**src/rtl/imem_load_ctrl.sv**
```systemverilog
// Instruction-memory write-side controller: streams the boot program in, then shares the
// memory between IF reads and single-word debug writes, flushing fetch after each write.
module imem_load_ctrl #(
    parameter int unsigned INSTR_WIDTH     = 32,
    parameter int unsigned INSTR_MEM_DEPTH = 64,
    parameter int unsigned BOOT_WORDS      = INSTR_MEM_DEPTH,
    localparam int unsigned ADDR_WIDTH     = $clog2(INSTR_MEM_DEPTH)
) (
    input  logic                   i_clk,
    input  logic                   i_reset,
    input  logic                   i_load_valid,
    input  logic [INSTR_WIDTH-1:0] i_load_data,
    input  logic                   i_load_last,
    output logic                   o_load_ready,
    input  logic                   i_dbg_wr_valid,
    input  logic [ADDR_WIDTH-1:0]  i_dbg_wr_addr,
    input  logic [INSTR_WIDTH-1:0] i_dbg_wr_data,
    output logic                   o_dbg_wr_ready,
    input  logic                   i_fetch_req,
    input  logic [ADDR_WIDTH+1:0]  i_fetch_addr,
    output logic                   o_mem_re,
    output logic                   o_mem_we,
    output logic [ADDR_WIDTH-1:0]  o_mem_addr,
    output logic [INSTR_WIDTH-1:0] o_mem_wdata,
    output logic                   o_fetch_stall,
    output logic                   o_fetch_flush,
    output logic                   o_boot_done,
    output logic                   o_load_err
);

    localparam logic [2:0] StInit  = 3'd0;
    localparam logic [2:0] StBoot  = 3'd1;
    localparam logic [2:0] StWrite = 3'd2;
    localparam logic [2:0] StFlush = 3'd3;
    localparam logic [2:0] StRun   = 3'd4;

    localparam logic [ADDR_WIDTH:0] CntLast = (ADDR_WIDTH + 1)'(BOOT_WORDS - 1);
    localparam logic [ADDR_WIDTH:0] DepthW  = (ADDR_WIDTH + 1)'(INSTR_MEM_DEPTH);

    logic [2:0]             state_q, state_d;
    logic [ADDR_WIDTH:0]    cnt_q, cnt_d;
    logic [ADDR_WIDTH-1:0]  wr_addr_q, wr_addr_d;
    logic [INSTR_WIDTH-1:0] wr_data_q, wr_data_d;
    logic                   wr_pend_q, wr_pend_d;
    logic                   wr_oor_q, wr_oor_d;
    logic                   boot_done_q, boot_done_d;
    logic                   load_err_q, load_err_d;

    logic load_acc, load_end, dbg_acc, late_load;

    assign load_acc  = (state_q == StBoot) & i_load_valid;
    assign load_end  = load_acc & (i_load_last | (cnt_q == CntLast));
    assign dbg_acc   = (state_q == StRun) & i_dbg_wr_valid;
    // WRITE/FLUSH/RUN are only reachable once the boot stream has completed
    assign late_load = i_load_valid &
                       ((state_q == StWrite) | (state_q == StFlush) | (state_q == StRun));

    always_comb begin
        state_d     = state_q;
        cnt_d       = cnt_q;
        wr_addr_d   = wr_addr_q;
        wr_data_d   = wr_data_q;
        wr_pend_d   = 1'b0;
        wr_oor_d    = wr_oor_q;
        boot_done_d = boot_done_q;
        load_err_d  = load_err_q | late_load;
        case (state_q)
            StInit: state_d = StBoot;
            StBoot: begin
                if (load_acc) begin
                    wr_addr_d = cnt_q[ADDR_WIDTH-1:0];
                    wr_data_d = i_load_data;
                    wr_oor_d  = 1'b0;
                    cnt_d     = cnt_q + 1'b1;
                    // The completing beat is written by WRITE; earlier beats in the next BOOT cycle
                    if (load_end) state_d = StWrite;
                    else          wr_pend_d = 1'b1;
                end
            end
            StWrite: begin
                state_d     = StFlush;
                boot_done_d = 1'b1;
            end
            StFlush: state_d = StRun;
            StRun: begin
                if (dbg_acc) begin
                    wr_addr_d = i_dbg_wr_addr;
                    wr_data_d = i_dbg_wr_data;
                    wr_oor_d  = ({1'b0, i_dbg_wr_addr} >= DepthW);
                    state_d   = StWrite;
                end
            end
            default: state_d = StInit;
        endcase
    end

    always_ff @(posedge i_clk or posedge i_reset) begin
        if (i_reset) begin
            state_q     <= StInit;
            cnt_q       <= '0;
            wr_addr_q   <= '0;
            wr_data_q   <= '0;
            wr_pend_q   <= 1'b0;
            wr_oor_q    <= 1'b0;
            boot_done_q <= 1'b0;
            load_err_q  <= 1'b0;
        end else begin
            state_q     <= state_d;
            cnt_q       <= cnt_d;
            wr_addr_q   <= wr_addr_d;
            wr_data_q   <= wr_data_d;
            wr_pend_q   <= wr_pend_d;
            wr_oor_q    <= wr_oor_d;
            boot_done_q <= boot_done_d;
            load_err_q  <= load_err_d;
        end
    end

    always_comb begin
        o_load_ready   = (state_q == StBoot);
        o_dbg_wr_ready = (state_q == StRun);
        o_fetch_stall  = (state_q != StRun);
        o_fetch_flush  = (state_q == StFlush);
        o_mem_we       = ((state_q == StBoot) & wr_pend_q) | ((state_q == StWrite) & ~wr_oor_q);
        o_mem_re       = (state_q == StRun) & i_fetch_req;
        o_mem_addr     = (state_q == StRun) ? i_fetch_addr[ADDR_WIDTH+1:2] : wr_addr_q;
        o_mem_wdata    = wr_data_q;
        o_boot_done    = boot_done_q;
        o_load_err     = load_err_q;
    end

endmodule

```
**config.mk**
```make
export PLATFORM = ihp-sg13g2
export DESIGN_NAME = imem_load_ctrl
export DESIGN_NICKNAME = d
export VERILOG_FILES = /design/src/rtl/imem_load_ctrl.sv
export SDC_FILE = /design/constraint.sdc
export NUM_CORES = 1
export LEC_CHECK = 0
export BUFFER_PORTS_ARGS = -buffer_cell sg13g2_buf_4
export CAP_MARGIN = 5
export CORE_AREA = 18 18 118 121
export CTS_CLUSTER_DIAMETER = 30
export CTS_CLUSTER_SIZE = 4
export DETAILED_ROUTE_END_ITERATION = 10
export DIE_AREA = 0 0 136 139
export PLACE_DENSITY = 0.76
export SKIP_CTS_REPAIR_TIMING = 1
export SLEW_MARGIN = 20
export SYNTH_ARGS = -nofsm -noshare
export SYNTH_HDL_FRONTEND = slang
export SYNTH_SLANG_ARGS = --single-unit
```
**constraint.sdc**
```tcl
create_clock -name i_clk -period 1.25 [get_ports i_clk]
set_input_delay 0 -clock i_clk [delete_from_list [all_inputs] [get_ports i_clk]]
set_output_delay 0 -clock i_clk [all_outputs]
set_load 0.01 [all_outputs]
```
==> impl_results.md, run 1 <==
* Status: finished clean
* Measured slew at the worst slew-check pin at ~0.23 ns
* Leading cell types by count after synthesis: mux2_1, dfrbpq_1, buf_8, nand3_1, xnor2_1
* Routed wl Metal4 at between 70 and 80 um
* Largest family of logic cells by synthesized area: multiplexers
* Crit path kind: register to primary output
* Worst Setup SP: state_q[2]
* Initial DRC Count at between 70 and 80
* Seq/Total Area, Yosys at between 50% and 60%
* Initial DRT Pass Iterations at 4
* Clk slew on worst S/H paths at 0.05 ns
* PD cells at 1000 nW/um2
* Port buffer count at about 130
* Leakage power at between 200 and 300 nW
* DR vias at roughly 1,800
* Worst reg2reg startpoint: state_q[2]
* Post-synth top flop: dfrbpq_1
* CTS tree: built
* Main area contributors after synthesis: dfrbpq_1, mux2_1, buf_8
* Post-synthesis compound-gate area fraction at 1.51%
* Largest net degree at the start of global routing at 9
* Tapcells at 0
* P&R area growth vs syn at 46.0%
* Most common cell in the netlist: mux2_1
* RePlAce Congestion at between 0.5 and 0.6
* Setup slack after layout at a little under 0.09 ns
* Post-synthesis xor/xnor area fraction at 2.48%
* Max-fanout violation count at 0
* Fin crit share at 92.9%
* Cts bufs inserted at 9
* Yosys top cell by area: dfrbpq_1
* Number of setup violations in the final report at 0
* Post-Syn Area per Cell at approximately 25 um2
* Clk_skew at around 0.0058 ns
* RSZ-0062 raised after global routing: false
* Max rail drop VDD at roughly 10 mV
* Placement Rows at 27
* # clock sinks at 51
* Syn. warnings at 1
* Area of placed instances at about 6600 um2
* Post-synth design cell area at roughly 4700 um2
* Total track usage at slightly below 7%
* Final Non-Filler Cells at between 300 and 400
* Hpwl dp at between 8 and 9 mm
* Chip width at between 100 and 150 um
* Nature of the critical path startpoint: register
* Endpoints failing hold at 0
* Mux contribution to synthesized area at 31.7%
* Max clock buf depth at 2
* DRT Wirelength at slightly below 10 mm
* DRC errors left at 0
* Worst path arrival time at ~1.2 ns
* FF+latch count, synth at 51
* Hold Crit Class: primary input to asynchronous set/reset pin
* Die Ht at between 100 and 150 um
* Max_slew headroom at 91.0%
* Worst path required time at 1.25 ns
* Wire length per cell at approximately 27 um
* Drt via density at between 5 and 6
* Fin crit period at about 1.2 ns
* DRT Metal2 WL at 4.99 mm
* Syn nets at approximately 280
* Die area at between 15,000 and 20,000 um2
* Clk Latency, worst-skew pair at between 0.2 and 0.25 ns
* Final ANT Viol Nets at 0
* Syn Inst Count at 191
* Starting Density at a little under half
* Achievable frequency at approximately 0.86 GHz
* Final #Nets at 436
* Crit end category: primary output
* Root Driver: buf_4
* H-tree levels at 3
* Simple-gate area share of the yosys netlist at under 10%
* Layout cell share with drive strength beyond 1 at between 40% and 50%
* Vias in the first global route at ~2,100
* Antenna diode count at 0
* Wire length of the first global-routing pass at 14.2 mm
* Number of max-slew violations in the final report at 0
* Crit path max fanout at 8
* Routed wl Metal3 at ~4.6 mm
* DP Cell Count at ~330
* Total congestion overflow at 0
* Design Area, Final at approximately 6800 um2
* MaxCap Viol Count at 0
* Post-Place Setup Slack at between 0.04 and 0.05 ns
* Initial antenna violation count at 0
* Top Metal Used: Metal4
* Core ar. at between 10,000 and 15,000 um2
* I/O pin count at between 100 and 150
* Post-synth top area share at 53.3%
* Yosys cell types at 25
## sequential cells by signal, indices dropped and copies added (netlist names)
register	flops
cnt_q	7
o_boot_done	1
o_load_err	1
o_mem_wdata	32
state_q	3
wr_addr_q	6
wr_pend_q	1
## cells in the final DEF, fill, tap and decap left out
cell type | synthesis | layout
a21o_1 | 1 | 1
a21oi_1 | 2 | 2
a22oi_1 | 2 | 2
and2_1 | 2 | 2
and4_1 | 1 | 1
buf_1 | 0 | 19
buf_2 | 1 | 5
buf_4 | 2 | 138
buf_8 | 7 | 4
dfrbpq_1 | 51 | 50
dfrbpq_2 | 0 | 1
dlygate4sd3_1 | 0 | 3
inv_1 | 3 | 8
inv_8 | 1 | 1
mux2_1 | 82 | 82
nand2_1 | 4 | 4
nand2b_1 | 2 | 2
nand3_1 | 5 | 5
nand3b_1 | 2 | 2
nor2_1 | 2 | 2
nor2_2 | 1 | 1
nor2b_1 | 4 | 4
nor2b_2 | 3 | 3
nor3_1 | 2 | 2
o21ai_1 | 2 | 2
or2_1 | 1 | 1
xnor2_1 | 5 | 5
xor2_1 | 3 | 3
## per-stage QoR
step,hold WS [ns],utilization (%),TNS (ns),total power [mW]
final,0.0336,67.5,0,6.86
after global routing,0.0260,67.5,0,7.22
after CTS,-0.103,66.3,-1.06,6.89
after detailed placement,0.145,64.7,0,6.26
after global placement,0.144,64.7,0,6.22
after floorplan,0.0587,-,0,5.08
## layer usage
metal   vias to the layer above  global-route usage [%]
Metal4                        0                       0
Metal1                     1042                       -
Metal2                      769                    15.9
Metal5                        -                       0
Metal3                        7                    12.1
## cell families (layout without fill, tap and decap cells)
logic type | after synthesis | in the layout
AOI/OAI and AO/OA | 7 | 7
muxes | 82 | 82
DFF | 51 | 51
and+or+nand+nor | 29 | 29
xor gates and xnor gates | 8 | 8
buffers and inverters | 14 | 178
## power breakdown
| part | switching [mW] | internal [mW] | total (mW) |
|---|---|---|---|
| Clock | 0.343 | 0.277 | 0.620 |
| Sequential | 0.290 | 3.23 | 3.52 |
| Combinational | 0.913 | 1.81 | 2.72 |
| Total | 1.55 | 5.31 | 6.86 |
## worst paths after layout
check | end | slack [ns] | depth (start not counted)
max in group asynchronous | cnt_q[1] | 0.69 | 4
setup reg to reg | o_mem_wdata[7] | 0.10 | 6
setup / recovery | o_mem_addr[3] | 0.09 | 6
hold reg to reg | cnt_q[6] | 0.29 | 1
hold / removal | o_mem_wdata[7] | 0.03 | 2
min in group i_clk | o_mem_wdata[20] | 0.05 | 3
## layout make-up
cell class / instances / area (um2)
fillers: 474 / 3300
flip-flops and latches: 51 / 2500
repair buffers: 160 / 2200
multi-input cells: 126 / 1950
clock buffers: 9 / 131
inverters: 4 / 34.5
clock inverters: 5 / 27.2
## worst max-delay path: stages (launching register included)
cell,delay [ns]
dfrbpq_1,0.19
nor2b_2,0.11
nor2b_2,0.19
buf_8,0.12
buf_8,0.08
mux2_1,0.16
buf_4,0.08
Power figures use the tool's default switching activity.
==> inputs of run 2 (changes only) <==
--- a/config.mk
+++ b/config.mk
@@ -6,5 +6,5 @@
 export NUM_CORES = 1
 export LEC_CHECK = 0
-export BUFFER_PORTS_ARGS = -buffer_cell sg13g2_buf_4
+export BUFFER_PORTS_ARGS = -buffer_cell sg13g2_buf_2
 export CAP_MARGIN = 5
 export CORE_AREA = 18 18 118 121
==> constraint.sdc (replaced) <==
create_clock -name i_clk -period 1.25 [get_ports i_clk]
set_input_delay 0 -clock i_clk [delete_from_list [all_inputs] [get_ports i_clk]]
set_output_delay 0 -clock i_clk [all_outputs]
set_load 0.1 [all_outputs]
==> run 2 against run 1 <==
Worst setup slack got worse by 0.058 ns. Clock power decreased by 1%. Utilization decreased by 3.8 points. Maximum frequency decreased by 4.7%. Highest routed layer unchanged. Cell count increased by 0.56%. Total power increased by 33%. Critical endpoint is now o_mem_addr[4]. Critical path depth unchanged. Worst hold slack improved by 0.011 ns. Non-clock buffer count increased by 2. Combinational power increased by 82%.
==> impl_results.md, run 2 (synthesis gave the netlist of run 1 again) <==
* Routed wl Metal4 at around 18 um
* Hold Crit Class: primary input to register
* Wire length per cell at between 20 and 30 um
* Fill cell count at approximately 490
* Worst path required time at approximately 1.3 ns
* Number of max-slew violations in the final report at 0
* Leakage power at approximately 290 nW
* DRC errors left at 0
* DR vias at 1,833
* Worst path bufs/invs at 3
* Post-Place Setup Slack at a little under 0.06 ns
* Measured slew at the worst slew-check pin at approximately 0.23 ns
* Initial antenna violation count at 0
* Worst path arrival time at between 1 and 1.5 ns
* P&R area growth vs syn at 37.7%
* Total track usage at between 6 and 7%
* Worst R2R Path Depth at 7
* Max-fanout violation count at 0
* Clk Latency, worst-skew pair at 0.23 ns
* Layout cell share with drive strength beyond 1 at 45.1%
* Core ar. at ~10,000 um2
* Routed wl Metal3 at ~4.4 mm
* RePlAce Congestion at a little under 0.6
* Max reg flops at 32
* Clk slew on worst S/H paths at roughly 0.050 ns
* Number of setup violations in the final report at 0
* Area of placed instances at approximately 6100 um2
* MaxCap Viol Count at 0
* PD cells at about 1400 nW/um2
* Starting Density at between 40% and 50%
* Largest net degree at the start of global routing at 9
* Crit end category: primary output
* Final ANT Viol Nets at 0
* Clk_skew at between 0.005 and 0.006 ns
* Crit path max fanout at 7
* Cts bufs inserted at 9
* Die Ht at ~140 um
* Initial DRT Pass Iterations at 3
* Achievable frequency at between 0.8 and 0.9 GHz
* DP Cell Count at 335
* Setup slack after layout at between 0.03 and 0.04 ns
* Max incr delay on CP at 0.19 ns
* Status: finished clean
* Port buffer count at approximately 130
* Tapcells at 0
* Design Area, Final at around 6500 um2
* Top delay family on crit path: buffers and inverters
* Commonest non-fill, non-tap cell in the layout: buf_2
* Total congestion overflow at 0
* Crit path kind: register to primary output
* CP Cell Sequence: nor2b_2 > nor2b_2 > buf_8 > buf_16 > mux2_2 > buf_16
* Vias in the first global route at approximately 2,100
* Max rail drop VDD at roughly 17 mV
* Critical Path Stages at 6
* Hpwl dp at slightly below 8 mm
* DRT Wirelength at between 9 and 10 mm
* Antenna diode count at 0
* Slowest cell on the critical path: dfrbpq_2
* Max_slew headroom at 91.0%
* Endpoints failing hold at 0
* I/O pin count at 130
* Chip width at about 140 um
* Commonest cells after routing, fill and taps aside: buf_2, mux2_1, dfrbpq_1
* Drt via density at 5.13
* CTS tree: built
* DRT Metal2 WL at approximately 5.2 mm
* H-tree levels at 3
* Max clock buf depth at 2
* Final Non-Filler Cells at roughly 360
* # clock sinks at ~50
* Fin crit period at between 1 and 1.5 ns
* Reg2reg setup slack at around 0.070 ns
* Nature of the critical path startpoint: register
* RSZ-0062 raised after global routing: true
* Wire length of the first global-routing pass at 13.7 mm
* Hold Path Cell Cnt at 3
* Die area at 18,900 um2
* Initial DRC Count at 52
* Root Driver: buf_4
* Final #Nets at about 440
* Fin crit share at 97.5%
* Placement Rows at 27
==> run 2: changes by cell type in the layout (fill, tap and decap cells not counted), moves of 5 or more <==
cell and change:
mux2_1 -6, buf_8 +5, buf_4 -123, mux2_2 +6, buf_16 +5, buf_2 +114
==> run 2: worst reg2reg max path: cells and delay by family (launching register included) <==
family | cells | stage delay, ns
buffers and inverters | 3 | 0.30
DFF | 1 | 0.19
muxes | 2 | 0.28
and+or+nand+nor | 2 | 0.30
==> run 2: through the flow <==
step	hold WS, ns	utilization, %	total power, mW	setup TNS, ns
floorplan	0.0587	-	7.31	0
global placement	0.132	60.0	8.30	0
detailed placement	0.129	60.0	8.37	0
CTS	-0.118	61.6	8.97	-0.757
global route	0.0316	63.7	9.44	-0.287
finish	0.0447	63.7	9.09	0
==> run 2: final cells by class <==
type	count	area, um2	area share (%)
Clock buffer	9	131	2.02
Timing Repair Buffer	162	1800	27.9
Multi-Input combinational cell	126	1960	30.4
Inverter	4	34.5	0.534
Clock inverter	5	27.2	0.421
Sequential cell	51	2500	38.7
==> run 2: report_power, final <==
| part | internal, mW | total (mW) | switching [mW] |
|---|---|---|---|
| sequential | 3.23 | 3.52 | 0.289 |
| clock | 0.277 | 0.612 | 0.335 |
| combinational | 1.81 | 4.96 | 3.15 |
==> run 2: metal layers <==
layer / track usage, % / share of wire [%] / vias to the layer above
Metal1: - / - / 1045
Metal4: 0 / 0.19 / 0
Metal5: 0 / 0 / -
Metal2: 15.6 / 54 / 784
Metal3: 11.6 / 46 / 4
==> run 2: worst paths after layout <==
check,from,endpoint
setup / recovery,state_q[2],o_mem_addr[4]
hold / removal,i_load_data[23],o_mem_wdata[23]
setup reg to reg,state_q[2],wr_addr_q[2]
hold reg to reg,o_boot_done,o_boot_done
max in group asynchronous,i_reset,o_mem_wdata[31]
min in group asynchronous,i_reset,o_mem_wdata[14]
==> inputs of run 3 (changes only) <==
- ABC_CLOCK_PERIOD_IN_PS: not set -> 1550
- CORE_AREA: 18 18 118 121 -> 18 18 114 117
- DIE_AREA: 0 0 136 139 -> 0 0 132 135
- PLACE_DENSITY: 0.76 -> 0.82
- clock period: 1.25 -> 1.55 ns (I/O delays scaled with it)
==> run 3 against run 2 <==
Worst hold slack improved by 0.0029 ns. Utilization increased by 3.5 points. Clock power decreased by 19%. Total power fell by 24%. Die area is 5.7% lower. Sequential cell count stayed put. Worst setup slack gained 0.12 ns. Register-to-register slack better by 0.15 ns. Critical path type unchanged.
==> impl_results.md, run 3 (synthesis gave the netlist of run 1 again) <==
* Top delay family on crit path: buffers and inverters
* RePlAce Congestion at 0.557
* Design Area, Final at roughly 6100 um2
* Endpoints failing hold at 0
* I/O pin count at 130
* Slowest cell on the critical path: dfrbpq_1
* Root Driver: buf_4
* Leakage power at about 230 nW
* Clk slew on worst S/H paths at ~0.050 ns
* Crit end category: primary output
* Switching share of power at 42.9%
* TNS Setup at 0 ns
* H-tree levels at 3
* Cts bufs inserted at 9
* Commonest non-fill, non-tap cell in the layout: buf_2
* Final Non-Filler Cells at 353
* Initial DRC Count at 74
* Measured slew at the worst slew-check pin at roughly 0.25 ns
* Fin crit period at ~1.4 ns
* Final #Nets at approximately 430
* Post-Place Setup Slack at about 0.24 ns
* Max clock buf depth at 2
* Commonest cells after routing, fill and taps aside: buf_2, mux2_1, dfrbpq_1
* Combinational power share at between 50 and 60%
* Number of setup violations in the final report at 0
* PD cells at around 1100 nW/um2
* Sequential Power Share at between 40% and 50%
* Status: finished clean
* Wire length per cell at between 20 and 30 um
* Max reg flops at 32
* Pint at between 3 and 4 mW
* RSZ-0062 raised after global routing: false
* Crit path kind: register to primary output
* Fin crit share at around nine tenths
* Hpwl dp at ~8 mm
* DR vias at roughly 1,900
* Clock power frac at 7.1%
* Core ar. at approximately 9000 um2
* Antenna diode count at 0
* DRT Wirelength at approximately 9.2 mm
* Worst path bufs/invs at 4
* P&R area growth vs syn at 29.3%
* Die Ht at 135 um
* Crit path max fanout at 8
* Max incr delay on CP at between 0.2 and 0.25 ns
* Clk Latency, worst-skew pair at 0.23 ns
* Die area at around 18,000 um2
* Wire length of the first global-routing pass at 14.0 mm
* Total track usage at slightly above 7%
* Final ANT Viol Nets at 0
* Number of max-slew violations in the final report at 0
* Port buffer count at 127
* CP Cell Sequence: nor2b_2 > nor2b_2 > buf_1 > inv_8 > buf_1 > buf_2
* Hold WS at between 0.04 and 0.05 ns
* Total power at between 6 and 7 mW
* Starting Density at a little over 50%
* Hold Crit Class: primary input to register
* Worst path arrival time at approximately 1.4 ns
* Layout cell share with drive strength beyond 1 at between 40% and 50%
* Sw Pwr at about 3.0 mW
* Largest net degree at the start of global routing at 9
* Final core occ at between 60% and 70%
* Nature of the critical path startpoint: register
* Setup slack after layout at roughly 0.15 ns
* Fill cell count at slightly above 400
* DP Cell Count at ~340
* Chip width at roughly 130 um
* Max_slew headroom at between 80% and 90%
* Initial DRT Pass Iterations at 4
* # clock sinks at 51
* Achievable frequency at a little over 0.7 GHz
* Max-fanout violation count at 0
* Clk_skew at around 0.0028 ns
* CTS tree: built
* MaxCap Viol Count at 0
* Drt via density at ~5.2
* Max rail drop VDD at slightly above 10 mV
* Placement Rows at 25
* Initial antenna violation count at 0
* Total congestion overflow at 0
* Worst path required time at around 1.6 ns
* Vias in the first global route at approximately 2,100
* DRC errors left at 0
* Area of placed instances at a little under 6000 um2
* Tapcells at 0
==> run 3: final timing paths <==
path | start | end | slack (ns) | depth (start not counted)
min reg2reg | cnt_q[6] | cnt_q[6] | 0.28 | 1
min in group asynchronous | i_reset | o_mem_wdata[11] | 0.13 | 2
max in group asynchronous | i_reset | cnt_q[0] | 0.96 | 4
min | i_load_data[27] | o_mem_wdata[27] | 0.05 | 3
max reg2reg | state_q[2] | o_mem_wdata[28] | 0.22 | 7
max | state_q[2] | o_fetch_stall | 0.15 | 6
==> run 3: final cells by class <==
cell class                      count  area [um2]  share of cell area, %
Inverter                            4        34.5                  0.569
Clock inverter                      5        27.2                  0.449
Clock buffer                        9         131                   2.16
Timing Repair Buffer              158        1420                   23.4
Sequential cell                    51        2500                   41.2
Multi-Input combinational cell    126        1950                   32.2
==> run 3: power groups by stage <==
stage / logic [mW] / clock network, mW / registers [mW]
after floorplan: 1.65 / 0 / 4.23
after global placement: 3.60 / 0 / 2.85
after detailed placement: 3.63 / 0 / 2.86
after CTS: 3.63 / 0.509 / 2.84
after global routing: 3.77 / 0.547 / 2.89
final: 3.62 / 0.494 / 2.83
==> run 3: routing by layer <==
metal	vias up	wire length [um]	global-route usage [%]
Metal2	799	5200	18.7
Metal3	11	4000	11.3
Metal5	-	0	0
Metal1	1040	-	-
Metal4	0	41	0
==> run 3: worst reg2reg max path, stage delays in order, from the launching register on <==
cell and delay (ns):
dfrbpq_1 0.24, nor2b_2 0.14, nor2b_2 0.12, buf_1 0.18
inv_8 0.07, buf_1 0.18, mux2_1 0.17, mux2_1 0.12
